**config.mk**
```make
export PLATFORM = asap7
export DESIGN_NAME = joypad_reader
export DESIGN_NICKNAME = d
export VERILOG_FILES = /design/src/rtl/joypad_reader.sv
export SDC_FILE = /design/constraint.sdc
export NUM_CORES = 1
export LEC_CHECK = 0
export BUFFER_PORTS_ARGS = -buffer_cell BUFx2_ASAP7_75t_R
export CAP_MARGIN = 20
export CORE_UTILIZATION = 50
export CORNER = TC
export CTS_CLUSTER_DIAMETER = 20
export DETAILED_ROUTE_END_ITERATION = 10
export HOLD_SLACK_MARGIN = 6.0
export PLACE_DENSITY = 0.71
export SLEW_MARGIN = 5
export SYNTH_ARGS = -nofsm -noshare
export SYNTH_HDL_FRONTEND = slang
export SYNTH_SLANG_ARGS = --single-unit
```
**constraint.sdc**
```tcl
# times in ps, capacitances in fF
create_clock -name CLK -period 330 [get_ports CLK]
set_input_delay 66 -clock CLK [delete_from_list [all_inputs] [get_ports CLK]]
set_output_delay 66 -clock CLK [all_outputs]
set_load 2 [all_outputs]
```
**src/rtl/joypad_reader.sv**
```systemverilog
// joypad_reader: host-side reader for a latched serial controller port
// (4021-style parallel-in/serial-out). On a start request it strobes the
// controller, clocks out NBITS-1 further bits with an active-low shift clock,
// samples the active-low serial line into a shadow register and commits the
// whole snapshot to data in a single DONE cycle.
//
// Ports:
//   CLK        in   single clock, rising edge
//   nRES       in   asynchronous active-low reset
//   start      in   read request, sampled only in IDLE
//   sdata_in   in   serial data from controller, 0 = pressed
//   strobe_out out  parallel-load strobe to controller
//   n_clk_out  out  shift clock to controller, active low
//   busy       out  read in progress (through the DONE cycle)
//   done       out  one-cycle pulse, data just updated
//   data       out  last completed snapshot, 1 = pressed
module joypad_reader #(
  parameter int NBITS  = 8,
  parameter int STROBE = 2,
  parameter int DIV    = 4
) (
  input  logic             CLK,
  input  logic             nRES,
  input  logic             start,
  input  logic             sdata_in,
  output logic             strobe_out,
  output logic             n_clk_out,
  output logic             busy,
  output logic             done,
  output logic [NBITS-1:0] data
);

  localparam int PMAX = (DIV > STROBE) ? DIV : STROBE;
  localparam int PW   = $clog2(PMAX + 1);
  localparam int BW   = $clog2(NBITS + 1);

  typedef enum logic [2:0] {
    S_IDLE, S_STRB, S_SETTLE, S_CLKLO, S_CLKHI, S_DONE
  } state_t;

  state_t           r_state, w_state_nxt;
  logic [PW-1:0]    r_phase, w_phase_nxt;
  logic [BW-1:0]    r_bit, w_bit_nxt;
  logic [NBITS-1:0] r_shadow, w_shadow_nxt;
  logic [NBITS-1:0] r_data;
  logic             r_strobe, r_nclk, r_busy, r_done;
  logic             w_last, w_commit;
  logic [NBITS:0]   w_cat;

  // Phase counter is loaded with length-1 on entry and counts down to 0.
  assign w_last = (r_phase == '0);

  // Bits arrive LSB first; shifting in at the top leaves the first sample
  // in bit 0 once all NBITS samples have been taken. Works for NBITS=1 too.
  assign w_cat = {~sdata_in, r_shadow};

  always_comb begin
    w_state_nxt  = r_state;
    w_phase_nxt  = w_last ? r_phase : r_phase - PW'(1);
    w_bit_nxt    = r_bit;
    w_shadow_nxt = r_shadow;
    w_commit     = 1'b0;
    case (r_state)
      S_IDLE: begin
        if (start) begin
          w_state_nxt = S_STRB;
          w_phase_nxt = PW'(STROBE - 1);
          w_bit_nxt   = '0;
        end
      end
      S_STRB: begin
        if (w_last) begin
          w_state_nxt = S_SETTLE;
          w_phase_nxt = PW'(DIV - 1);
        end
      end
      S_SETTLE: begin
        if (w_last) begin
          w_shadow_nxt = w_cat[NBITS:1];
          w_bit_nxt    = BW'(1);
          if (NBITS == 1) begin
            w_state_nxt = S_DONE;
            w_commit    = 1'b1;
          end else begin
            w_state_nxt = S_CLKLO;
            w_phase_nxt = PW'(DIV - 1);
          end
        end
      end
      S_CLKLO: begin
        if (w_last) begin
          w_state_nxt = S_CLKHI;
          w_phase_nxt = PW'(DIV - 1);
        end
      end
      S_CLKHI: begin
        if (w_last) begin
          w_shadow_nxt = w_cat[NBITS:1];
          w_bit_nxt    = r_bit + BW'(1);
          // r_bit counts samples already taken; this one is the last
          if (r_bit == BW'(NBITS - 1)) begin
            w_state_nxt = S_DONE;
            w_commit    = 1'b1;
          end else begin
            w_state_nxt = S_CLKLO;
            w_phase_nxt = PW'(DIV - 1);
          end
        end
      end
      S_DONE:  w_state_nxt = S_IDLE;
      default: w_state_nxt = S_IDLE;
    endcase
  end

  // Outputs are decoded from the next state into flops so the pins are
  // glitch-free and aligned with the state they belong to.
  always_ff @(posedge CLK or negedge nRES) begin
    if (!nRES) begin
      r_state  <= S_IDLE;
      r_phase  <= '0;
      r_bit    <= '0;
      r_shadow <= '0;
      r_data   <= '0;
      r_strobe <= 1'b0;
      r_nclk   <= 1'b1;
      r_busy   <= 1'b0;
      r_done   <= 1'b0;
    end else begin
      r_state  <= w_state_nxt;
      r_phase  <= w_phase_nxt;
      r_bit    <= w_bit_nxt;
      r_shadow <= w_shadow_nxt;
      r_strobe <= (w_state_nxt == S_STRB);
      r_nclk   <= (w_state_nxt != S_CLKLO);
      r_busy   <= (w_state_nxt != S_IDLE);
      r_done   <= (w_state_nxt == S_DONE);
      // Commit uses the merged shadow so the final bit lands in DONE too
      if (w_commit) r_data <= w_shadow_nxt;
    end
  end

  assign strobe_out = r_strobe;
  assign n_clk_out  = r_nclk;
  assign busy       = r_busy;
  assign done       = r_done;
  assign data       = r_data;

endmodule

```
==> results.cfg, run 1 <==
[clock_network]
cts_tree = done
cts_setup_buffers = 0
clock_path_buffers = 2
ctsResizeCount = 0
cts_num_sinks = 30
cts_hold_buf = 0
cts_buffers = 5
cts_root_buffer = BUFx2
clock_latency_ps = 49
clk_pin_slew_worst_paths_ps = 26
h-tree-depth = 2

[synthesis]
synthArstFlopShare_pct = 100
synth_top_area_share_pct = 53.6
synth_top_cell_by_area = DFFASRHQNx1
synth_commonest_cells = 30 x DFFASRHQNx1, 18 x INVx1, 13 x AND3x1
yosys-top-cells-area = DFFASRHQNx1 54%, AND3x1 5.4%, AO21x1 4.9%, AOI21x1 4.9%, AO21x2 4.3%
syn_area_per_cell_um2 = 0.155
yosys.cell_types.count = 26
synth.ff_latch_count = 30
syn-instance-count = 137
ys_warn_count = 1
seq_area_frac_synth_pct = 53.6
synth_most_common_cell = DFFASRHQNx1
syn_area_um2 = 21.2
synthFlopType = DFFASRHQNx1

[timing]
rsz0062_at_grt = false
hold_viol = 0
tightest_slew_ps = 129
drv_slew = 0
skew_ps = 3.58
fin_setup_tns_ps = 0
hold_slack_ps = 35.5
fin_ws_ps = 59.6
setup_viol = 0
fin_crit_ps = 270
fin_crit_sh_pct = 81.9
max_freq_mhz = 3700
max_slew_margin_pct = 59.8

[worst_setup_path]
path_class = reg -> reg
critPathLaunchType = register
max_stage_delay_ps = 88
cp_slowest_cell = DFFASRHQNx1
worst_setup_path_end_kind = register
crit_arrival_ps = 302
worstReg2RegEnd = data[2]
r2r_cells = 4
path_cells = NAND2x1 > OR5x1 > INVx3 > AO21x2
r2r_setup_slack_ps = 60
crit_path_max_fanout = 10
required_ps = 362
r2r_start = r_state[0]

[die]
rows = 23
core-area_um2 = 40.2
die_w_um = 8.52
start_util_pct = 52.8
die-area_um2 = 72.5
io_pins = 16
die_height_um = 8.52

[finish]
areaGrowthSynthToFinish_pct = 16.0
antennaDiodeCount = 0
final_util_pct = 61.2
final_nets = 186
nFillCells = 228
seq_area_um2 = 11.4
drive_gt1_share_pct = 28.6
multi_input_area_um2 = 8.14

[placed_design]
gp_congestion = 0.512
pre_cts_slack_ps = 65.5
port_buffers = 15
hpwl_um = 246

[run]
max_cap_viol_count = 0

[worst_hold_path]
hp-class = in -> async

[global_routing]
grt_pass1_wl_um = 547
grt_start_max_net_pins = 31
grt_use_total_pct = 6.33
grt_pass1_vias = 1237
gr-total-overflow = 0

[route]
drt_first_pass_iters = 3
routed_via_density = 5.94
drt-total-wl_um = 332
num_vias = 1355
wl_per_cell_um = 1.46
drc_errors = 0
drtIter0Drc = 56
ant_nets = 0

[power_and_ir_drop]
powerDensity_nw_per_um2 = 5420
ir_drop_mv = 1.78
p_leak_uw = 0.0190

[outcome]
outcome = completed
## registers in the layout, summed over array words and instances (netlist names)
name / flops
busy: 1
data: 8
done: 1
n_clk_out: 1
r_bit: 4
r_phase: 3
r_shadow: 8
r_state: 3
strobe_out: 1
## cell usage in the layout, fill, tap and decap left out
| cell type | count |
|---|---|
| NOR2x1 | 4 |
| NAND2x1 | 5 |
| AOI21x1 | 9 |
| DFFASRHQNx1 | 30 |
| AND4x2 | 2 |
| OA21x2 | 1 |
| INVx3 | 1 |
| AND3x1 | 13 |
| AO21x2 | 9 |
| NAND2x2 | 1 |
| TIEHIx1 | 30 |
| XOR2x2 | 2 |
| AND5x1 | 1 |
| AND4x1 | 1 |
| OA211x2 | 3 |
| AO32x1 | 2 |
| INVx1 | 18 |
| OR2x2 | 3 |
| AO21x1 | 12 |
| OR5x1 | 1 |
| OR3x1 | 2 |
| AOI211x1 | 1 |
| BUFx2 | 22 |
| NAND3x1 | 1 |
| AND2x2 | 8 |
## report_power, final
part           switching [uW]  internal, uW  leakage (uW)  total, uW
logic                    5.33         0.980        0.0135       6.33
registers               0.871          72.9       0.00499       73.8
clock network            32.0          21.3      0.000477       53.3
total                    38.2          95.2        0.0190        133
## kinds of logic (layout without fill, tap and decap cells)
kind of cell              count (synthesis)  count (layout)  share of synthesized area [%]
other                                     1              30                          0.206
xor gates and xnor gates                  2               2                           1.51
buffers and inverters                    25              41                           7.90
and+or+nand+nor                          42              42                           18.5
DFF                                      30              30                           53.6
AOI/OAI and AO/OA                        37              37                           18.3
## stage by stage
stage	instances	total power (uW)	area (um^2)
after floorplan	166	79.4	22.5
after global placement	221	82.2	24.1
after detailed placement	221	82.3	24.1
after CTS	228	135	24.6
after global routing	228	138	24.6
final	228	133	24.6
## per-layer routing
metal	track usage (%)	wire length [um]	vias up	part of all wire, %
M2	14.7	132	744	40
M6	0	0	0	0
M7	0	0	-	0
M1	-	-	516	-
M3	11.3	152	81	46
M5	2.50	12	0	3.6
M4	2.92	34	14	10
## how the worst max path moves through the flow
stage / endpoint / slack, ps / start
finish: data[2] / 60 / r_state[0]
global route: data[2] / 46 / r_state[0]
CTS: data[0] / 59 / r_state[0]
detailed placement: data[0] / 66 / r_state[0]
global placement: data[5] / 70 / r_state[0]
floorplan: r_bit[2] / 89 / r_phase[0]
## worst max-delay path, delay by kind of cell, from the launching register on
kind / cells / cell delay, ps
flip-flops: 1 / 88
AND/OR/NAND/NOR: 2 / 107
AO/OA/AOI/OAI: 1 / 27
buffers and inverters: 1 / 30
## layout make-up
type                    instances  area share [%]
tie cells                      30            5.33
flip-flops and latches         30            46.2
multi-input cells              81            33.0
well taps                      46            5.45
clock buffers                   7            2.07
inverters                      19            3.49
repair buffers                 15            4.44
No activity file was read; power rests on OpenSTA's default activity.
==> run 2, diff against run 1 <==
--- a/config.mk
+++ b/config.mk
@@ -12,7 +12,7 @@
 export CTS_CLUSTER_DIAMETER = 20
 export DETAILED_ROUTE_END_ITERATION = 10
 export HOLD_SLACK_MARGIN = 6.0
-export PLACE_DENSITY = 0.71
+export PLACE_DENSITY = 0.74
 export SLEW_MARGIN = 5
 export SYNTH_ARGS = -nofsm -noshare
 export SYNTH_HDL_FRONTEND = slang
==> constraint.sdc (replaced) <==
# times in ps, capacitances in fF
create_clock -name CLK -period 230 [get_ports CLK]
set_input_delay 46 -clock CLK [delete_from_list [all_inputs] [get_ports CLK]]
set_output_delay 46 -clock CLK [all_outputs]
set_load 2 [all_outputs]
==> run 2 against run 1 <==
Effect of this change: the run now ends with negative setup slack unresolved; worst setup slack got worse by 62 ps; global-route usage grew 0.28 points; register-to-register slack got worse by 62 ps; sequential cell count is the same; hold slack got worse by 25 ps; clock-buffer cell count grew 1; first-iteration DRC count fell by 43%; non-clock buffer count up 28; sequential share of layout area down 5.1 points; critical path depth is 1 higher; core utilization grew 7.6 points; critical endpoint is now r_bit[2].
==> results.cfg, run 2 (synthesized netlist as in run 1, its figures left out) <==
[worst_setup_path]
r2r_cells = 5
path_class = reg -> reg
crit_arrival_ps = 270
path_cells = BUFx6f > AND4x2 > AO21x1 > AND5x1 > AO21x2
worst_setup_path_end_kind = register
max_stage_delay_ps = 74
worstReg2RegEnd = r_bit[2]
r2r_start = r_state[2]
required_ps = 268
critPathLaunchType = register
cp_slowest_cell = DFFASRHQNx1
r2r_setup_slack_ps = -2
crit_path_max_fanout = 5

[clock_network]
cts_hold_buf = 0
cts_root_buffer = BUFx2
clock_path_buffers = 2
cts_buffers = 5
h-tree-depth = 2
clk_pin_slew_worst_paths_ps = 30
cts_num_sinks = 30
clock_latency_ps = 50
cts_tree = done

[power_and_ir_drop]
clockPowerShare_pct = 48.6
p_leak_uw = 0.0256
switchingPower_uw = 60.6
p_comb_share_pct = 4.7
seqPwrFrac_pct = 46.7
ir_drop_mv = 3.79
swShare_pct = 26.7
powerDensity_nw_per_um2 = 8190
internal_power_uw = 166

[global_routing]
grt_pass1_vias = 1323
grt_pass1_wl_um = 576
grt_start_max_net_pins = 31
gr-total-overflow = 0
grt_use_total_pct = 6.61

[timing]
max_slew_margin_pct = 60.0
skew_ps = 5.63
fin_ws_ps = -2.23
rsz0062_at_grt = true
max_freq_mhz = 4310
drv_slew = 0
fin_crit_sh_pct = 101
hold_slack_ps = 10.4
setup_viol = 1
tightest_slew_ps = 128
fin_crit_ps = 232
hold_viol = 0

[route]
ant_nets = 0
num_vias = 1509
drt-total-wl_um = 380
drt_first_pass_iters = 3
wl_per_cell_um = 1.48
routed_via_density = 5.87
drc_errors = 0
drtIter0Drc = 32

[finish]
final_cell_mix = 30 x DFFASRHQNx1, 30 x TIEHIx1, 24 x BUFx3
final_area_um2 = 27.7
areaGrowthSynthToFinish_pct = 30.4
drive_gt1_share_pct = 39.3
stdcell_count = 257
final_nets = 214
antennaDiodeCount = 0

[placed_design]
port_buffers = 15
hpwl_um = 279
placed_area_um2 = 25.5
dp.cells = 235
gp_congestion = 0.498

[die]
rows = 23
start_util_pct = 52.8
die_w_um = 8.52
die_height_um = 8.52
die-area_um2 = 72.5
io_pins = 16
core-area_um2 = 40.2

[run]
max_cap_viol_count = 0

[outcome]
outcome = complete, but fails checks
violations = negative setup slack

[worst_hold_path]
hp-class = in -> async
-- run 2: cell count changes in the layout (fill, tap and decap cells not counted), sizes merged --
cell and change:
BUF +29
-- run 2: layout make-up --
type / instances / area, um^2
fillers: 199 / 12.6
inverters: 19 / 0.875
flip-flops and latches: 30 / 11.4
tie cells: 30 / 1.31
clock buffers: 8 / 0.816
repair buffers: 43 / 3.75
well taps: 46 / 1.34
multi-input cells: 81 / 8.21
-- run 2: repair_timing --
item	in CTS	in global routing
pin swaps	3	1
gates resized for setup	1	2
hold endpoints to repair	0	0
endpoints found under the setup margin	10	12
setup buffers	3	11
-- run 2: power by group through the flow --
stage          Sequential, uW  Clock, uW  Combinational, uW
2_1_floorplan             109          0               4.86
4_1_cts                   106        111               8.91
5_1_grt                   106        116               11.5
3_3_place_gp              109          0               8.79
6_report                  106        110               10.7
3_5_place_dp              109          0               8.90
-- run 2: critical path, delay by kind of cell (launching register included) --
kind	cells	cell delay [ps]
AO/OA/AOI/OAI	2	40
flip-flops	1	74
buffers and inverters	1	26
AND/OR/NAND/NOR	2	78
-- run 2: stage by stage --
step | utilization [%] | setup WS, ps | setup TNS, ps | total power (uW)
2_1_floorplan | - | -7.89 | -11.7 | 114
3_3_place_gp | 63.4 | 2.55 | 0 | 118
3_5_place_dp | 63.4 | 1.30 | 0 | 118
4_1_cts | 66.2 | 0.437 | 0 | 226
5_1_grt | 68.8 | -4.48 | -31.1 | 233
6_report | 68.8 | -2.23 | -2.23 | 227
-- run 2: routing by layer --
| layer | global-route usage, % | wire, um |
|---|---|---|
| M6 | 0 | 0 |
| M7 | 0 | 0 |
| M3 | 12.8 | 194 |
| M2 | 14.0 | 127 |
| M5 | 2.63 | 15 |
| M4 | 3.22 | 43 |
-- run 2: how the worst max path moves through the flow --
stage	slack, ps	cells past startpoint	from	to
2_1_floorplan	-8	5	r_phase[0]	r_bit[2]
3_3_place_gp	3	5	r_state[2]	r_bit[2]
3_5_place_dp	1	5	r_state[0]	data[5]
4_1_cts	0.4	5	r_state[0]	data[5]
5_1_grt	-4	5	r_state[0]	data[7]
6_report	-2	5	r_state[2]	r_bit[2]
==> run 3, diff against run 2 <==
--- a/config.mk
+++ b/config.mk
@@ -7,10 +7,12 @@
 export LEC_CHECK = 0
 export BUFFER_PORTS_ARGS = -buffer_cell BUFx2_ASAP7_75t_R
 export CAP_MARGIN = 20
+export CORE_ASPECT_RATIO = 0.5
 export CORE_UTILIZATION = 50
 export CORNER = TC
 export CTS_CLUSTER_DIAMETER = 20
 export DETAILED_ROUTE_END_ITERATION = 10
+export GPL_TIMING_DRIVEN = 1
 export HOLD_SLACK_MARGIN = 6.0
 export PLACE_DENSITY = 0.74
 export SLEW_MARGIN = 5
==> constraint.sdc (replaced) <==
# times in ps, capacitances in fF
create_clock -name CLK -period 200 [get_ports CLK]
set_input_delay 40 -clock CLK [delete_from_list [all_inputs] [get_ports CLK]]
set_output_delay 40 -clock CLK [all_outputs]
set_load 2 [all_outputs]
==> run 3 against run 2 <==
Effect of this change: register-to-register slack worse by 28 ps; clock skew down 1.7 ps; largest power group is now sequential cells; the run still ends with negative setup slack unresolved; sequential cell count unchanged; critical endpoint is now data[2]; critical path depth unchanged; combinational power up 6%; hold slack worse by 4.8 ps; global-route usage up 0.41 points; core utilization up 1.7 points; non-clock buffer count up 4; worst setup slack worse by 28 ps; total power up 4.3%; fmax up 0.98%.
==> results.cfg, run 3 (synthesized netlist as in run 1, its figures left out) <==
[outcome]
outcome = complete, but fails checks
violations = negative setup slack

[timing]
hold_viol = 0
fin_crit_ps = 230
tightest_slew_ps = 134
rsz0062_at_grt = true
max_freq_mhz = 4350
skew_ps = 3.94
max_slew_margin_pct = 58.2
setup_viol = 28
fin_crit_sh_pct = 115
fin_ws_ps = -30.0
fin_setup_tns_ps = -474
drv_slew = 0

[die]
die-area_um2 = 74.1
core-area_um2 = 39.7
die_height_um = 6.61
start_util_pct = 53.5
io_pins = 16
die_w_um = 11.2
rows = 16

[worst_hold_path]
hp-class = in -> async

[clock_network]
cts_buffers = 5
cts_num_sinks = 30
clock_latency_ps = 50
cts_hold_buf = 0
cts_tree = done
clk_pin_slew_worst_paths_ps = 28
cts_root_buffer = BUFx2
clock_path_buffers = 2
h-tree-depth = 2

[finish]
stdcell_count = 247
areaGrowthSynthToFinish_pct = 31.6
seq_area_um2 = 11.4
multi_input_area_um2 = 8.49
nFillCells = 211
drive_gt1_share_pct = 41.9
final_nets = 219
antennaDiodeCount = 0
final_cell_mix = 30 x DFFASRHQNx1, 30 x TIEHIx1, 27 x BUFx3
final_area_um2 = 27.9

[route]
routed_via_density = 6.14
wl_per_cell_um = 1.56
drt-total-wl_um = 386
wl_m4_um = 37
m2_length_um = 138
wl_m3_um = 197
ant_nets = 0
drt_first_pass_iters = 3
num_vias = 1517
drtIter0Drc = 50
drc_errors = 0

[power_and_ir_drop]
totalPowerFinal_uw = 236
switchingPower_uw = 69.7
powerDensity_nw_per_um2 = 8460
seqPwrFrac_pct = 51.5
internal_power_uw = 167
clockPowerShare_pct = 43.7
swShare_pct = 29.5
ir_drop_mv = 2.53
p_comb_share_pct = 4.8
p_leak_uw = 0.0275

[run]
max_cap_viol_count = 0

[placed_design]
dp.cells = 223
gp_congestion = 0.521
pre_cts_slack_ps = -31.1
hpwl_um = 265
port_buffers = 15
placed_area_um2 = 25.3

[worst_setup_path]
required_ps = 247
crit_arrival_ps = 277
r2r_cells = 5
worst_setup_path_end_kind = register
worstReg2RegEnd = data[2]
r2r_start = r_state[0]
critPathLaunchType = register
crit_path_max_fanout = 8
path_class = reg -> reg
r2r_setup_slack_ps = -30

[global_routing]
gr-total-overflow = 0
grt_pass1_vias = 1469
grt_pass1_wl_um = 649
grt_use_total_pct = 7.02
grt_start_max_net_pins = 31
## run 3: worst max path at each step
stage	to	cells past startpoint	slack, ps	start
after floorplan	r_bit[2]	5	-38	r_phase[0]
after CTS	data[2]	5	-27	r_state[0]
after detailed placement	data[2]	5	-31	r_state[0]
after global placement	data[2]	5	-31	r_state[0]
final	data[2]	5	-30	r_state[0]
after global routing	data[0]	5	-31	r_state[2]
## run 3: stage by stage
stage | hold slack, ps | utilization, %
after global routing | 8.47 | 70.4
after global placement | 56.7 | 63.8
final | 5.61 | 70.4
after detailed placement | 58.4 | 63.8
after CTS | 9.03 | 69.6
after floorplan | 13.3 | -
## run 3: critical path, cell delays in order (launching register included)
cell and delay, ps:
DFFASRHQNx1 76, AND4x2 54, BUFx6f 26, AND3x1 29, AOI21x1 13, AO21x2 26
## run 3: layer usage
| layer | part of all wire [%] | GRT usage [%] | vias to the layer above |
|---|---|---|---|
| M1 | - | - | 582 |
| M2 | 36 | 14.8 | 826 |
| M3 | 51 | 14.7 | 92 |
| M4 | 9.6 | 2.52 | 17 |
| M5 | 3.1 | 2.28 | 0 |
| M6 | 0 | 0 | 0 |
| M7 | 0 | 0 | - |
## run 3: cell type report
| class | instances | share of cell area, % |
|---|---|---|
| Clock buffer | 6 | 1.93 |
| Clock inverter | 1 | 0.261 |
| Inverter | 19 | 3.39 |
| Multi-Input combinational cell | 81 | 30.4 |
| Sequential cell | 30 | 40.7 |
| Tap cell | 32 | 3.34 |
| Tie cell | 30 | 4.70 |
| Timing Repair Buffer | 47 | 15.0 |
| Timing Repair inverter | 1 | 0.313 |
## run 3: timing repair
action,4_1_cts,5_1_grt
setup buffers,13,2
gates resized for setup,13,1
setup endpoints to repair,27,28
pin swaps,11,8
cloned,0,2
## run 3: power by group through the flow
| stage | Combinational (uW) | Sequential (uW) | Clock [uW] |
|---|---|---|---|
| 2_1_floorplan | 5.59 | 125 | 0 |
| 3_3_place_gp | 10.2 | 126 | 0 |
| 3_5_place_dp | 10.3 | 126 | 0 |
| 4_1_cts | 11.2 | 122 | 104 |
| 5_1_grt | 12.3 | 122 | 110 |
| 6_report | 11.3 | 122 | 103 |
